File: src/rtl/instruction_prefetch_buffer.sv
// instruction_prefetch_buffer
//
// Purpose: fetches word-aligned 32-bit instruction words ahead of the core's
// PC into a small FIFO. It answers core lookups combinationally from the two
// oldest FIFO entries. When the core's address leaves the prefetched stream,
// it resynchronises to that address. Memory data that arrives for an
// abandoned request is dropped.
//
// Parameters:
//   DEPTH         FIFO entries (power of two, >= 2)
//   BOOT_ADDRESS  first word fetched after reset
//
// Ports:
//   clk                     rising-edge clock
//   rst                     synchronous active-high reset
//   flush_i                 drop FIFO contents and any in-flight fetch
//   instruction_request_i   core lookup valid
//   instruction_addr_i      core PC (bits [1:0] ignored)
//   instruction_response_o  instruction_data_o holds the word at the PC
//   instruction_data_o      matched instruction word
//   mem_req_o               registered memory read request
//   mem_addr_o              registered word address of the request
//   mem_ack_i               memory read done, mem_data_i valid
//   mem_data_i              memory read data

module instruction_prefetch_buffer #(
  parameter int          DEPTH        = 4,
  parameter logic [31:0] BOOT_ADDRESS = 32'h00000000
) (
  input  logic        clk,
  input  logic        rst,
  input  logic        flush_i,
  input  logic        instruction_request_i,
  input  logic [31:0] instruction_addr_i,
  output logic        instruction_response_o,
  output logic [31:0] instruction_data_o,
  output logic        mem_req_o,
  output logic [31:0] mem_addr_o,
  input  logic        mem_ack_i,
  input  logic [31:0] mem_data_i
);

  localparam int PW = $clog2(DEPTH);
  localparam int CW = $clog2(DEPTH + 1);

  localparam logic [1:0] IDLE = 2'd0;
  localparam logic [1:0] BUSY = 2'd1;
  localparam logic [1:0] DROP = 2'd2;

  logic [31:0]   addr_q [DEPTH];
  logic [31:0]   data_q [DEPTH];
  logic [PW-1:0] rd_ptr;
  logic [PW-1:0] wr_ptr;
  logic [PW-1:0] rd_ptr_next_entry;
  logic [CW-1:0] count;
  logic [CW-1:0] count_next;
  logic [31:0]   next_addr;
  logic [1:0]    state;

  logic [31:0] word_addr;
  logic        match0;
  logic        match1;
  logic        lookup;
  logic        pop;
  logic        miss;
  logic        redirect;
  logic        clear;
  logic        ack;
  logic        push;
  logic        unused_addr_bits;

  // The low PC bits never select a different word, so they are discarded.
  assign unused_addr_bits = ^instruction_addr_i[1:0];
  assign word_addr        = {instruction_addr_i[31:2], 2'b00};

  assign rd_ptr_next_entry = rd_ptr + PW'(1);
  assign match0 = (count >= CW'(1)) && (addr_q[rd_ptr] == word_addr);
  assign match1 = (count >= CW'(2)) && (addr_q[rd_ptr_next_entry] == word_addr);

  assign instruction_response_o = instruction_request_i & (match0 | match1);
  assign instruction_data_o     = match0 ? data_q[rd_ptr] :
                                  match1 ? data_q[rd_ptr_next_entry] : 32'h0;

  // Lookup actions are suppressed while a flush is in progress. A miss on the
  // address we are about to fetch just waits. Any other miss is a redirect.
  assign lookup   = instruction_request_i & ~flush_i;
  assign pop      = lookup & ~match0 & match1;
  assign miss     = lookup & ~match0 & ~match1;
  assign redirect = miss & (word_addr != next_addr);
  assign clear    = flush_i | miss;

  // Acks only count while a request is outstanding. Data is pushed only for
  // a live (non-dropped, non-redirected) request.
  assign ack  = mem_ack_i & mem_req_o;
  assign push = (state == BUSY) & ack & ~flush_i & ~redirect;

  // Occupancy after this edge. A clear empties the FIFO, but a word pushed
  // in the same cycle survives as the only entry.
  always_comb begin
    count_next = count;
    if (clear) begin
      count_next = push ? CW'(1) : CW'(0);
    end else if (push && !pop) begin
      count_next = count + CW'(1);
    end else if (pop && !push) begin
      count_next = count - CW'(1);
    end
  end

  // FIFO storage carries no reset; validity is tracked by count alone.
  always_ff @(posedge clk) begin
    if (push) begin
      addr_q[wr_ptr] <= mem_addr_o;
      data_q[wr_ptr] <= mem_data_i;
    end
  end

  // Pointers, occupancy, the fetch address and the fetch FSM.
  always_ff @(posedge clk) begin
    if (rst) begin
      state     <= IDLE;
      mem_req_o <= 1'b0;
      mem_addr_o <= BOOT_ADDRESS;
      next_addr <= BOOT_ADDRESS;
      rd_ptr    <= '0;
      wr_ptr    <= '0;
      count     <= '0;
    end else begin
      count <= count_next;

      // Clearing moves the read pointer onto the write pointer. A word
      // pushed this same edge lands there and becomes the new head.
      if (clear) begin
        rd_ptr <= wr_ptr;
      end else if (pop) begin
        rd_ptr <= rd_ptr_next_entry;
      end
      if (push) begin
        wr_ptr <= wr_ptr + PW'(1);
      end

      if (redirect) begin
        next_addr <= word_addr;
      end else if (push) begin
        next_addr <= next_addr + 32'd4;
      end

      case (state)
        IDLE: begin
          if ((count < CW'(DEPTH)) && !redirect && !flush_i) begin
            mem_req_o  <= 1'b1;
            mem_addr_o <= next_addr;
            state      <= BUSY;
          end
        end
        BUSY: begin
          if (ack) begin
            if (flush_i || redirect || (count_next >= CW'(DEPTH))) begin
              mem_req_o <= 1'b0;
              state     <= IDLE;
            end else begin
              mem_addr_o <= mem_addr_o + 32'd4;
            end
          end else if (flush_i || redirect) begin
            // The memory still owes us this word; wait for it, then discard.
            state <= DROP;
          end
        end
        DROP: begin
          if (ack) begin
            mem_req_o <= 1'b0;
            state     <= IDLE;
          end
        end
        default: begin
          mem_req_o <= 1'b0;
          state     <= IDLE;
        end
      endcase
    end
  end

endmodule

File: config.mk
export PLATFORM = asap7
export DESIGN_NAME = instruction_prefetch_buffer
export DESIGN_NICKNAME = d
export VERILOG_FILES = /design/src/rtl/instruction_prefetch_buffer.sv
export SDC_FILE = /design/constraint.sdc
export NUM_CORES = 1
export LEC_CHECK = 0
export BUFFER_PORTS_ARGS = -buffer_cell BUFx2_ASAP7_75t_R
export CAP_MARGIN = 5
export CORE_MARGIN = 1
export CORE_UTILIZATION = 54
export CORNER = TC
export CTS_CLUSTER_DIAMETER = 25
export DETAILED_ROUTE_END_ITERATION = 10
export HOLD_SLACK_MARGIN = 10.0
export PLACE_DENSITY_LB_ADDON = 0.08
export SYNTH_ARGS = -nofsm -noshare
export SYNTH_HDL_FRONTEND = slang
export SYNTH_SLANG_ARGS = --single-unit
File: constraint.sdc
# times in ps, capacitances in fF
create_clock -name clk -period 720 [get_ports clk]
set_input_delay 72 -clock clk [delete_from_list [all_inputs] [get_ports clk]]
set_output_delay 72 -clock clk [all_outputs]
set_load 1 [all_outputs]
==> Implementation_results.wiki, run 1 <==
{| class="wikitable"
! Metric !! Value
|-
| Level count of the clock H-tree || 1
|-
| Crit. Startpoint || rd_ptr[0]
|-
| Register clock-pin slew on the reported worst setup and hold paths || 18 ps
|-
| Per-cell routed wire length || 2.78 um
|-
| Cell-internal power || 0.00106 W
|-
| Slew at the pin closest to its max-slew limit || 341 ps
|-
| Total Routed Length || 7560 um
|-
| Critical Path End Type || primary output
|-
| CTS tree || built
|-
| Initial standard-cell utilization of the core || 54.4%
|-
| Result of the run || finished, violations left
|-
| Floorplan die area || 643 um^2
|-
| Fraction of the cycle the final worst path needs || 98.1%
|-
| Simple-gate share of the synthesized area || 28.0%
|-
| Clock Sink Count || 320
|-
| Vias post-DR || 22776
|-
| Final count of hold timing violations || 0
|-
| Die extent in x || 25.4 um
|-
| Remaining global-route overflow || 0
|-
| Yosys warning count || 1
|-
| Leakage power || 326 nW
|-
| Post-route antenna net violation count || 0
|-
| Post-synthesis share of cell area spent on full adders, half adders and majority gates || 0%
|-
| Worst r2r src || rd_ptr[0]
|-
| Area used by sequential logic in the layout || 93.4 um^2
|-
| Start point of the worst min-delay path || rst
|-
| Number of max-capacitance violations reported || 0
|-
| Routed vias/inst || 8.37
|-
| Worst ir drop on vdd || 1.73 mV
|-
| Critical path required time || 648 ps
|-
| Final count of pins violating max slew || 48
|-
| Xor and xnor area share after synthesis || 4.25%
|-
| Setup slack, reg-to-reg || 46 ps
|-
| Maximum root-to-sink buffer count || 3
|-
| Floorplan Core Area || 542 um^2
|-
| Inserted Diodes || 0
|-
| Dominant combinational cell family by area after synthesis || compound AO/OA/AOI/OAI gates
|-
| Most area-hungry cell type in the Yosys netlist || DFFHQNx1_ASAP7_75t_R
|-
| GPL Wtd Cong || 0.610
|-
| Global-route total usage across every layer || 13.6%
|-
| Number of cells on the worst hold path || 3
|-
| Unrepaired setup endpoints after global routing || false
|-
| Library cell with the highest instance count after synthesis || AO21x1_ASAP7_75t_R
|-
| Clock Skew || 10.8 ps
|-
| Layout fillers || 2954
|-
| Setup slack of the critical path after layout || 14.0 ps
|-
| Worst Path Arrival || 634 ps
|-
| Post-layout net count || 2603
|-
| Footprint of the multi-input gates || 178 um^2
|-
| Primary FF master, synth || DFFHQNx1_ASAP7_75t_R
|-
| I/O Pins || 135
|-
| Number of DRC markers after the initial detailed-route iteration || 446
|-
| Relative contribution of the clock network to total power || 31.6%
|-
| Pre-antenna DRT Iters || 4
|-
| Worst hold slack || 19.7 ps
|-
| Sum Neg Setup Slack || 0 ps
|-
| Pre-CTS WS || 64.0 ps
|-
| Total cell area at the placement stage || 299 um^2
|-
| Share of the synthesized area in the top cell type || 31.7%
|-
| Layout cell share with drive strength beyond 1 || 37.0%
|-
| Layout Cells excl Fill || 2720
|-
| Sequential power share || 44.4%
|-
| Switching power of the nets || 0.000399 W
|-
| Placement row count || 86
|-
| Number of global-route vias before repair || 19878
|-
| Violations in the final reports || slew limit
|-
| Seq/Total Area, Yosys || 31.7%
|-
| Class of the most critical hold timing path || in2reg
|-
| Synthesized instance count || 2503
|-
| Global-route wire length before repair || 11100 um
|-
| Number of buffers added on ports || 130
|-
| Switching Share || 27.3%
|-
| Inserted Clock Buffers || 20
|-
| HPWL after DPL || 5080 um
|-
| Syn-to-layout area delta || 5.85%
|-
| Synth top area cells || DFFHQNx1_ASAP7_75t_R 32%, AO21x1_ASAP7_75t_R 11%, NAND2x1_ASAP7_75t_R 8.8%
|-
| Most frequent cells after synthesis || 358 x AO21x1_ASAP7_75t_R, 320 x DFFHQNx1_ASAP7_75t_R, 298 x NAND2x1_ASAP7_75t_R
|-
| Count of endpoints failing setup in the final report || 0
|-
| Number of flip-flops and latches in the synthesized netlist || 320
|-
| Relative slew slack || -6.64%
|-
| Worst Setup Path Type || reg2out
|-
| Count of unique library cells instantiated by Yosys || 39
|-
| Post-synthesis compound-gate area fraction || 28.2%
|-
| Max Freq || 1.42 GHz
|-
| Critical path startpoint category || flip-flop
|-
| Async set or reset register ratio after synthesis || 0%
|-
| Maximum number of pins on one net before global-route repair || 131
|-
| Total placed cells including tap cells || 2646
|-
| Combinational Power Share || 24.0%
|-
| Mean post-synth cell area || 0.118 um^2
|-
| Skew-Pair Late Insertion Delay || 94 ps
|-
| Syn Std Cell Area || 295 um^2
|-
| Final std cell area, no fill || 312 um^2
|-
| Floorplan die height || 25.4 um
|-
| Maximum fanout along the worst path || 38
|-
| Post-layout minimum cycle time || 706 ps
|-
| PD cells || 4680 nW/um^2
|-
| Logic depth of the worst register-to-register path || 14
|-
| DRC violations left || 0
|-
| Master cell of the clock root buffer || BUFx8_ASAP7_75t_R
|}
[layer usage]
metal	share of wire [%]	up-vias	GRT usage, %	wire (um)
M7	0	-	0	0
M6	0	0	0	0
M5	3.4	0	2.91	256
M4	9.6	186	2.21	725
M3	50	1496	29.4	3810
M2	37	12520	31.0	2770
M1	-	8574	-	-
[logic make-up after synthesis]
| kind of cell | after synthesis |
|---|---|
| compound gates | 808 |
| xor+xnor | 78 |
| buf+inv | 381 |
| flops | 320 |
| other cells | 1 |
| simple gates | 915 |
[what timing repair did]
action / CTS / global route
hold endpoints to repair: 64 / 0
endpoints found under the setup margin: 32 / 32
hold buffers: 32 / 0
gates resized for setup: 1 / 9
cloned: 0 / 1
setup buffers: 0 / 5
pin swaps: 0 / 3
[registers in the layout, summed over array words and instances, names as in the netlist, 2 cells and up, named ones only]
signal,count
next_addr,30
count,3
rd_ptr,2
addr_q,120
mem_addr_o,30
data_q,128
wr_ptr,2
state,2
[area by class of cell]
cell class | count | share of cell area [%]
multi-input cells | 1801 | 57.2
inverters | 171 | 2.43
well taps | 172 | 1.61
repair buffers | 218 | 5.80
tie cells | 2 | 0.0280
flip-flops and latches | 320 | 29.9
clock buffers | 32 | 2.81
clock inverters | 4 | 0.210
[path summary, 6_finish.rpt]
check                               end
setup reg to reg         mem_addr_o[31]
setup / recovery  instruction_data_o[1]
hold reg to reg            data_q[2][7]
hold / removal            mem_addr_o[4]
[placed cells by master (no fill, tap or decap), types with 4 or more instances in the layout]
master / n
AO21x1_ASAP7_75t_R: 358
DFFHQNx1_ASAP7_75t_R: 316
NAND2x1_ASAP7_75t_R: 298
AND2x2_ASAP7_75t_R: 227
OA21x2_ASAP7_75t_R: 171
INVx1_ASAP7_75t_R: 166
BUFx2_ASAP7_75t_R: 166
OA211x2_ASAP7_75t_R: 165
NOR2x1_ASAP7_75t_R: 155
OR3x1_ASAP7_75t_R: 74
AND3x1_ASAP7_75t_R: 60
XNOR2x2_ASAP7_75t_R: 59
AO32x1_ASAP7_75t_R: 39
BUFx3_ASAP7_75t_R: 38
OR2x2_ASAP7_75t_R: 28
OR4x1_ASAP7_75t_R: 24
AOI21x1_ASAP7_75t_R: 23
BUFx16f_ASAP7_75t_R: 19
OR5x1_ASAP7_75t_R: 18
XOR2x2_ASAP7_75t_R: 18
NOR3x1_ASAP7_75t_R: 16
BUFx6f_ASAP7_75t_R: 15
OAI21x1_ASAP7_75t_R: 14
AO22x1_ASAP7_75t_R: 10
OAI22x1_ASAP7_75t_R: 7
AND4x1_ASAP7_75t_R: 7
AOI211x1_ASAP7_75t_R: 6
INVx3_ASAP7_75t_R: 5
OA31x2_ASAP7_75t_R: 4
BUFx8_ASAP7_75t_R: 4
BUFx24_ASAP7_75t_R: 4
[power by group through the flow]
stage	clock network [W]	registers (W)	logic [W]
6_report	0.000462	0.000649	0.000350
5_1_grt	0.000480	0.000650	0.000363
4_1_cts	0.000466	0.000649	0.000345
3_5_place_dp	0	0.000666	0.000341
3_3_place_gp	0	0.000666	0.000338
2_1_floorplan	0	0.000658	0.000305
[critical path: stages, from the launching register on]
cell,delay [ps]
DFFHQNx3_ASAP7_75t_R,95
BUFx3_ASAP7_75t_R,51
AND2x2_ASAP7_75t_R,39
AO21x1_ASAP7_75t_R,23
XNOR2x2_ASAP7_75t_R,29
AND2x2_ASAP7_75t_R,21
OR5x1_ASAP7_75t_R,48
NOR3x1_ASAP7_75t_R,14
AND5x1_ASAP7_75t_R,69
BUFx6f_ASAP7_75t_R,48
OA211x2_ASAP7_75t_R,37
AO21x1_ASAP7_75t_R,19
BUFx2_ASAP7_75t_R,21
[per-stage QoR]
step | total power (W) | util (%)
2_1_floorplan | 0.000962 | -
3_3_place_gp | 0.00100 | 55.2
3_5_place_dp | 0.00101 | 55.2
4_1_cts | 0.00146 | 57.4
5_1_grt | 0.00149 | 57.6
6_report | 0.00146 | 57.6
(Power assumes the default switching activity.)
==> inputs of run 2 (changes only) <==
--- a/config.mk
+++ b/config.mk
@@ -5,6 +5,7 @@
 export SDC_FILE = /design/constraint.sdc
 export NUM_CORES = 1
 export LEC_CHECK = 0
+export ABC_AREA = 1
 export BUFFER_PORTS_ARGS = -buffer_cell BUFx2_ASAP7_75t_R
 export CAP_MARGIN = 5
 export CORE_MARGIN = 1
@@ -13,6 +14,7 @@
 export CTS_CLUSTER_DIAMETER = 25
 export DETAILED_ROUTE_END_ITERATION = 10
 export HOLD_SLACK_MARGIN = 10.0
+export MAX_ROUTING_LAYER = M5
 export PLACE_DENSITY_LB_ADDON = 0.08
 export SYNTH_ARGS = -nofsm -noshare
 export SYNTH_HDL_FRONTEND = slang
==> Implementation_results.wiki, run 2 <==
{| class="wikitable"
! Metric !! Value
|-
| Remaining global-route overflow || 0 (unchanged)
|-
| Most frequent cells after synthesis || 702 x NOR2x1_ASAP7_75t_R, 378 x AO21x1_ASAP7_75t_R, 356 x INVx1_ASAP7_75t_R (was 358 x AO21x1_ASAP7_75t_R, 320 x DFFHQNx1_ASAP7_75t_R, 298 x NAND2x1_ASAP7_75t_R)
|-
| Skew-Pair Late Insertion Delay || 97 ps (was 94 ps)
|-
| Yosys warning count || 1 (unchanged)
|-
| Floorplan die height || 28.0 um (was 25.4 um)
|-
| Commonest non-fill, non-tap cell in the layout || NOR2x1_ASAP7_75t_R (was AO21x1_ASAP7_75t_R)
|-
| Master cell of the clock root buffer || BUFx8_ASAP7_75t_R (unchanged)
|-
| Pre-antenna DRT Iters || 7 (was 4)
|-
| Critical path required time || 648 ps (about the same)
|-
| Die extent in x || 28.0 um (was 25.4 um)
|-
| Most used cell along the critical path || NOR2x1_ASAP7_75t_R
|-
| Cell-internal power || 0.00119 W (was 0.00106 W)
|-
| Async set or reset register ratio after synthesis || 0% (unchanged)
|-
| Crit path max-delay family || simple AND/OR/NAND/NOR gates (unchanged)
|-
| Total Routed Length || 9610 um (was 7560 um)
|-
| Floorplan die area || 783 um^2 (was 643 um^2)
|-
| Synth top area cells || DFFHQNx1_ASAP7_75t_R 26%, NOR2x1_ASAP7_75t_R 17%, OAI21x1_ASAP7_75t_R 9.2% (was DFFHQNx1_ASAP7_75t_R 32%, AO21x1_ASAP7_75t_R 11%, NAND2x1_ASAP7_75t_R 8.8%)
|-
| Post-layout minimum cycle time || 707 ps (was 706 ps)
|-
| Count of unique library cells instantiated by Yosys || 40 (was 39)
|-
| Floorplan Core Area || 665 um^2 (was 542 um^2)
|-
| Maximum cell stage delay along the critical path || 92 ps (was 95 ps)
|-
| Combinational Power Share || 41.6% (was 24.0%)
|-
| Layout fillers || 3607 (was 2954)
|-
| Max Freq || 1.41 GHz (was 1.42 GHz)
|-
| Seq/Total Area, Yosys || 25.6% (was 31.7%)
|-
| Global-route wire length before repair || 14000 um (was 11100 um)
|-
| Layout Cells excl Fill || 3541 (was 2720)
|-
| Layout cell share with drive strength beyond 1 || 16.0% (was 37.0%)
|-
| Final count of hold timing violations || 0 (unchanged)
|-
| HPWL after DPL || 6730 um (was 5080 um)
|-
| Level count of the clock H-tree || 1 (unchanged)
|-
| Relative slew slack || 24.1% (was -6.64%)
|-
| Series of cell instances along the critical path || BUFx3 > BUFx16f > NOR2x1 > OAI21x1 > AOI21x1 > NOR2x1 > NAND2x1 > NOR2x1 > NAND2x1 > NOR2x1 > AND2x6 > INVx6 > AND2x2 > INVx1 > BUFx6f > OA211x2 > BUFx2 (was BUFx3 > AND2x2 > AO21x1 > XNOR2x2 > AND2x2 > OR5x1 > NOR3x1 > AND5x1 > BUFx6f > OA211x2 > AO21x1 > BUFx2)
|-
| Register name with the most flops || data_q (unchanged)
|-
| Count of endpoints failing setup in the final report || 0 (unchanged)
|-
| Maximum number of pins on one net before global-route repair || 125 (was 131)
|-
| Total cell area at the placement stage || 369 um^2 (was 299 um^2)
|-
| Fraction of the cycle the final worst path needs || 98.2% (was 98.1%)
|-
| Maximum fanout along the worst path || 42 (was 38)
|-
| Syn-to-layout area delta || 5.73% (was 5.85%)
|-
| WL M4 || 1110 um (was 725 um)
|-
| Class of the most critical hold timing path || in2reg (unchanged)
|-
| Switching power of the nets || 0.000772 W (was 0.000399 W)
|-
| CTS tree || built (unchanged)
|-
| Syn Std Cell Area || 364 um^2 (was 295 um^2)
|-
| Result of the run || complete, no violations (was finished, violations left)
|-
| Worst Setup Path Type || reg2out (unchanged)
|-
| DRC violations left || 0 (unchanged)
|-
| Register clock-pin slew on the reported worst setup and hold paths || 19 ps (was 18 ps)
|-
| Simple-gate share of the synthesized area || 31.5% (was 28.0%)
|-
| Vias post-DR || 28147 (was 22776)
|-
| Dominant combinational cell family by area after synthesis || simple AND/OR/NAND/NOR gates (was compound AO/OA/AOI/OAI gates)
|-
| Relative contribution of the clock network to total power || 21.2% (was 31.6%)
|-
| Initial standard-cell utilization of the core || 54.8% (was 54.4%)
|-
| Post-route antenna net violation count || 0 (unchanged)
|-
| Per-cell routed wire length || 2.71 um (was 2.78 um)
|-
| Synthesized instance count || 3237 (was 2503)
|-
| Layout Utilization || 57.9% (was 57.6%)
|-
| PD cells || 5100 nW/um^2 (was 4680 nW/um^2)
|-
| Area used by sequential logic in the layout || 93.4 um^2 (unchanged)
|-
| Worst Path Arrival || 635 ps (was 634 ps)
|-
| Number of flip-flops and latches in the synthesized netlist || 320 (unchanged)
|-
| Most area-hungry cell type in the Yosys netlist || DFFHQNx1_ASAP7_75t_R (unchanged)
|-
| Sequential power share || 37.2% (was 44.4%)
|-
| Clock Sink Count || 320 (unchanged)
|-
| Registers with the highest flip-flop counts || data_q (128), addr_q (120) (unchanged)
|-
| Footprint of the multi-input gates || 235 um^2 (was 178 um^2)
|-
| Number of max-capacitance violations reported || 0 (unchanged)
|-
| Number of DRC markers after the initial detailed-route iteration || 623 (was 446)
|-
| Post-synthesis share of cell area spent on full adders, half adders and majority gates || 0% (unchanged)
|-
| Total placed cells including tap cells || 3435 (was 2646)
|-
| Leakage power || 337 nW (was 326 nW)
|-
| GPL Wtd Cong || 0.677 (was 0.610)
|-
| Post-synthesis compound-gate area fraction || 30.2% (was 28.2%)
|-
| Number of global-route vias before repair || 24958 (was 19878)
|-
| M2 Routed Length || 3740 um (was 2770 um)
|-
| M3 Routed Length || 4570 um (was 3810 um)
|-
| Most used cells in the layout excluding fill and tap cells || 698 x NOR2x1_ASAP7_75t_R, 378 x AO21x1_ASAP7_75t_R, 354 x INVx1_ASAP7_75t_R, 316 x DFFHQNx1_ASAP7_75t_R, 304 x NAND2x1_ASAP7_75t_R (was 358 x AO21x1_ASAP7_75t_R, 316 x DFFHQNx1_ASAP7_75t_R, 298 x NAND2x1_ASAP7_75t_R, 227 x AND2x2_ASAP7_75t_R, 171 x OA21x2_ASAP7_75t_R)
|-
| Placement row count || 95 (was 86)
|-
| Clock Skew || 11.1 ps (was 10.8 ps)
|-
| CP bufs+invs || 6 (was 3)
|-
| Max reg flops || 128 (unchanged)
|-
| Primary FF master, synth || DFFHQNx1_ASAP7_75t_R (unchanged)
|-
| Maximum root-to-sink buffer count || 3 (unchanged)
|-
| Critical Path End Type || primary output (unchanged)
|-
| I/O Pins || 135 (unchanged)
|-
| Critical path startpoint category || flip-flop (unchanged)
|-
| Number of buffers added on ports || 130 (unchanged)
|-
| Xor and xnor area share after synthesis || 2.56% (was 4.25%)
|-
| Crit path max-delay cell type || DFFHQNx3_ASAP7_75t_R (unchanged)
|-
| Setup slack of the critical path after layout || 12.9 ps (was 14.0 ps)
|-
| Post-layout net count || 3358 (was 2603)
|-
| Routed vias/inst || 7.95 (was 8.37)
|-
| Global-route total usage across every layer || 18.2% (was 13.6%)
|-
| Final std cell area, no fill || 385 um^2 (was 312 um^2)
|-
| Inserted Clock Buffers || 21 (was 20)
|-
| Pre-CTS WS || 53.8 ps (was 64.0 ps)
|-
| Mean post-synth cell area || 0.113 um^2 (was 0.118 um^2)
|-
| Power after layout || 0.00197 W (was 0.00146 W)
|-
| Worst ir drop on vdd || 2.74 mV (was 1.73 mV)
|-
| Slew at the pin closest to its max-slew limit || 243 ps (was 341 ps)
|-
| Inserted Diodes || 0 (unchanged)
|-
| Switching Share || 39.3% (was 27.3%)
|-
| Final count of pins violating max slew || 0 (was 48)
|-
| Share of the synthesized area in the top cell type || 25.6% (was 31.7%)
|-
| Library cell with the highest instance count after synthesis || NOR2x1_ASAP7_75t_R (was AO21x1_ASAP7_75t_R)
|}
run 2: cells by family (layout without fill, tap and decap cells):
kind of cell    Yosys count  count (layout)
simple gates           1244            1244
compound gates         1020            1020
buf+inv                 594             659
flops                   320             320
xor+xnor                 58              58
other cells               1               2
run 2: final cells by class:
class | instances | area share (%)
inverter | 360 | 4.17
tap | 238 | 1.80
clock inverter | 6 | 0.204
sequential | 320 | 24.2
multi-input combinational | 2322 | 60.9
timing repair buffer | 262 | 6.72
tie | 2 | 0.0227
clock buffer | 31 | 1.90
run 2: timing repair:
item | 4_1_cts | 5_1_grt
resized for setup | 8 | 26
hold buffers | 32 | 0
cloned | 1 | 6
pin swaps | 1 | 6
endpoints found under the hold margin | 128 | 0
setup buffers | 3 | 27
endpoints found under the setup margin | 32 | 32
run 2: power by group through the flow:
stage	combinational (W)	clock (W)	sequential, W
floorplan	0.000698	0	0.000738
global placement	0.000784	0	0.000748
detailed placement	0.000793	0	0.000748
CTS	0.000801	0.000418	0.000732
global route	0.000853	0.000435	0.000734
finish	0.000818	0.000416	0.000731
run 2: per-stage QoR:
step           setup TNS (ps)  hold slack (ps)
4_1_cts                     0             12.2
5_1_grt                 -17.6             13.4
6_report                    0             17.4
3_5_place_dp                0             71.6
3_3_place_gp                0             71.8
2_1_floorplan               0             66.5
run 2: metal layers:
| metal | GRT usage [%] | share of wire, % | vias to the layer above |
|---|---|---|---|
| M4 | 2.75 | 12 | 168 |
| M5 | 2.11 | 2.0 | 0 |
| M3 | 28.2 | 48 | 1828 |
| M2 | 34.6 | 39 | 15522 |
| M1 | - | - | 10629 |
| M7 | - | 0 | - |
| M6 | - | 0 | 0 |
run 2: worst paths after layout:
kind              slack [ps]  depth (start not counted)                     end            from
setup reg to reg          25                         17           addr_q[0][26]       flip-flop
hold / removal            17                          3           data_q[0][30]  mem_data_i[30]
setup / recovery          13                         17  instruction_data_o[31]       flip-flop
hold reg to reg           72                          2           data_q[3][21]   data_q[3][21]
run 2: worst register-to-register path, delay by kind of cell (launching register included):
kind | cells | stage delay (ps)
AND/OR/NAND/NOR | 8 | 295
AO/OA/AOI/OAI | 6 | 200
buffers and inverters | 3 | 101
flip-flops | 1 | 92
==> inputs of run 3 (changes only) <==
--- a/config.mk
+++ b/config.mk
@@ -5,7 +5,6 @@
 export SDC_FILE = /design/constraint.sdc
 export NUM_CORES = 1
 export LEC_CHECK = 0
-export ABC_AREA = 1
 export BUFFER_PORTS_ARGS = -buffer_cell BUFx2_ASAP7_75t_R
 export CAP_MARGIN = 5
 export CORE_MARGIN = 1
==> Implementation_results.wiki, run 3 (synthesis gave the netlist of run 1 again) <==
{| class="wikitable"
! Metric !! Value
|-
| Setup slack, reg-to-reg || 46 ps (was 25 ps)
|-
| Layout Cells excl Fill || 2717 (was 3541)
|-
| Max reg flops || 128 (unchanged)
|-
| Maximum fanout along the worst path || 69 (was 42)
|-
| Register clock-pin slew on the reported worst setup and hold paths || 16 ps (was 19 ps)
|-
| Post-layout minimum cycle time || 737 ps (was 707 ps)
|-
| Most used cells in the layout excluding fill and tap cells || 358 x AO21x1_ASAP7_75t_R, 316 x DFFHQNx1_ASAP7_75t_R, 298 x NAND2x1_ASAP7_75t_R, 226 x AND2x2_ASAP7_75t_R, 171 x OA21x2_ASAP7_75t_R (was 698 x NOR2x1_ASAP7_75t_R, 378 x AO21x1_ASAP7_75t_R, 354 x INVx1_ASAP7_75t_R, 316 x DFFHQNx1_ASAP7_75t_R, 304 x NAND2x1_ASAP7_75t_R)
|-
| Maximum root-to-sink buffer count || 3 (unchanged)
|-
| Slew at the pin closest to its max-slew limit || 275 ps (was 243 ps)
|-
| CTS tree || built (unchanged)
|-
| Critical Path End Type || primary output (unchanged)
|-
| Start point of the worst min-delay path || rst (was mem_data_i[30])
|-
| Die extent in x || 25.4 um (was 28.0 um)
|-
| Global-route total usage across every layer || 17.8% (was 18.2%)
|-
| Floorplan die height || 25.4 um (was 28.0 um)
|-
| Violations in the final reports || setup timing
|-
| Result of the run || finished, violations left (was complete, no violations)
|-
| I/O Pins || 135 (unchanged)
|-
| Number of DRC markers after the initial detailed-route iteration || 528 (was 623)
|-
| Fraction of the cycle the final worst path needs || 102% (was 98.2%)
|-
| PD cells || 4570 nW/um^2 (was 5100 nW/um^2)
|-
| GPL Wtd Cong || 0.675 (was 0.677)
|-
| Remaining global-route overflow || 0 (unchanged)
|-
| Skew-Pair Late Insertion Delay || 96 ps (was 97 ps)
|-
| Placement row count || 86 (was 95)
|-
| Total placed cells including tap cells || 2646 (was 3435)
|-
| Worst Setup Path Type || reg2out (unchanged)
|-
| Global-route wire length before repair || 11200 um (was 14000 um)
|-
| Layout Utilization || 57.4% (was 57.9%)
|-
| Pre-antenna DRT Iters || 4 (was 7)
|-
| Sum Neg Setup Slack || -240 ps (was 0 ps)
|-
| Floorplan Core Area || 542 um^2 (was 665 um^2)
|-
| DRC violations left || 0 (unchanged)
|-
| Reg2reg end || mem_addr_o[31] (was addr_q[0][26])
|-
| Critical path startpoint category || flip-flop (unchanged)
|-
| Critical path required time || 648 ps (about the same)
|-
| Total Routed Length || 7550 um (was 9610 um)
|-
| Class of the most critical hold timing path || in2reg (unchanged)
|-
| Maximum number of pins on one net before global-route repair || 131 (was 125)
|-
| Syn-to-layout area delta || 5.59% (was 5.73%)
|-
| Vias post-DR || 22411 (was 28147)
|-
| Number of buffers added on ports || 130 (unchanged)
|-
| HPWL after DPL || 5120 um (was 6730 um)
|-
| Relative slew slack || 14.1% (was 24.1%)
|-
| Layout fillers || 2950 (was 3607)
|-
| Initial standard-cell utilization of the core || 54.4% (was 54.8%)
|-
| Worst Path Arrival || 665 ps (was 635 ps)
|-
| Register name with the most flops || data_q (unchanged)
|-
| Master cell of the clock root buffer || BUFx8_ASAP7_75t_R (unchanged)
|-
| Leakage power || 325 nW (was 337 nW)
|-
| Number of global-route vias before repair || 19975 (was 24958)
|-
| Post-layout net count || 2601 (was 3358)
|-
| Commonest non-fill, non-tap cell in the layout || AO21x1_ASAP7_75t_R (was NOR2x1_ASAP7_75t_R)
|-
| Worst ir drop on vdd || 1.73 mV (was 2.74 mV)
|-
| Logic depth of the worst register-to-register path || 14 (was 17)
|-
| Power after layout || 0.00142 W (was 0.00197 W)
|-
| Endpoint of the worst hold path || mem_addr_o[3] (was data_q[0][30])
|-
| Routed vias/inst || 8.25 (was 7.95)
|-
| Inserted Diodes || 0 (unchanged)
|-
| Level count of the clock H-tree || 1 (unchanged)
|-
| Worst r2r src || rd_ptr[0]
|-
| Number of cells on the worst hold path || 3 (unchanged)
|-
| Registers with the highest flip-flop counts || data_q (128), addr_q (120) (unchanged)
|-
| Pre-CTS WS || 53.2 ps (was 53.8 ps)
|-
| Per-cell routed wire length || 2.78 um (was 2.71 um)
|-
| Final count of hold timing violations || 0 (unchanged)
|-
| Max Freq || 1.36 GHz (was 1.41 GHz)
|-
| Floorplan die area || 643 um^2 (was 783 um^2)
|-
| Count of endpoints failing setup in the final report || 27 (was 0)
|-
| Post-route antenna net violation count || 0 (unchanged)
|-
| Setup slack of the critical path after layout || -16.7 ps (was 12.9 ps)
|-
| Inserted Clock Buffers || 20 (was 21)
|-
| Final count of pins violating max slew || 0 (unchanged)
|-
| Layout cell share with drive strength beyond 1 || 37.0% (was 16.0%)
|-
| Clock Sink Count || 320 (unchanged)
|-
| Number of max-capacitance violations reported || 0 (unchanged)
|-
| Clock Skew || 11.5 ps (was 11.1 ps)
|}
[run 3: changes by cell type in the layout (fill, tap and decap cells not counted), sizes merged, moves of 121 or more]
cell	previous run	this run
AND2	40	228
AOI21	157	23
INV	365	175
NOR2	724	155
OA21	33	171
OA211	44	165
OAI21	287	14
[run 3: final cells by class]
type | count | area, um^2 | area share [%]
clock buffers | 29 | 7.57 | 2.43
multi-input cells | 1801 | 178 | 57.3
repair buffers | 216 | 18.1 | 5.82
inverters | 171 | 7.57 | 2.43
tie cells | 2 | 0.0875 | 0.0281
flip-flops and latches | 320 | 93.4 | 30.0
clock inverters | 6 | 0.991 | 0.319
well taps | 172 | 5.02 | 1.61
[run 3: layer usage]
layer | global-route usage, % | vias to the layer above | routed length [um]
M1 | - | 8568 | -
M2 | 30.9 | 12307 | 2790
M3 | 30.0 | 1363 | 3850
M4 | 2.30 | 173 | 696
M5 | 2.41 | 0 | 213
M6 | - | 0 | 0
M7 | - | - | 0
[run 3: worst max-delay path, cell delays in order (launching register included)]
cell and delay [ps]:
DFFHQNx3_ASAP7_75t_R 78, BUFx12f_ASAP7_75t_R 31, AND2x4_ASAP7_75t_R 50, AO21x1_ASAP7_75t_R 28, AO32x1_ASAP7_75t_R 34, OR5x1_ASAP7_75t_R 41
OR4x1_ASAP7_75t_R 38, OR3x2_ASAP7_75t_R 47, OR3x2_ASAP7_75t_R 48, BUFx4f_ASAP7_75t_R 32, OA211x2_ASAP7_75t_R 42, AO21x1_ASAP7_75t_R 27
BUFx2_ASAP7_75t_R 23
[run 3: worst max path at each step]
stage	from	end	cells past startpoint
after detailed placement	rd_ptr[0]	data_q[0][7]	13
after CTS	flip-flop	instruction_data_o[1]	12
after floorplan	rd_ptr[1]	data_q[2][25]	14
after global placement	rd_ptr[0]	mem_addr_o[24]	14
final	flip-flop	instruction_data_o[1]	12
after global routing	flip-flop	instruction_data_o[1]	12
[run 3: power by group]
part	internal (W)	switching (W)
combinational	0.000193	0.000157
sequential	0.000608	0.0000403
clock	0.000224	0.000200
[run 3: what timing repair did]
item / CTS / global route
setup buffers: 0 / 3
hold buffers: 32 / 0
endpoints found under the hold margin: 64 / 0
endpoints found under the setup margin: 16 / 33
pin swaps: 0 / 2
cloned: 0 / 0
gates resized for setup: 1 / 9
[run 3: stage by stage]
stage	cell area, um^2	hold WS [ps]
6_report	311	19.1
5_1_grt	311	13.0
4_1_cts	310	15.0
3_5_place_dp	299	67.2
3_3_place_gp	299	66.1
2_1_floorplan	295	62.5
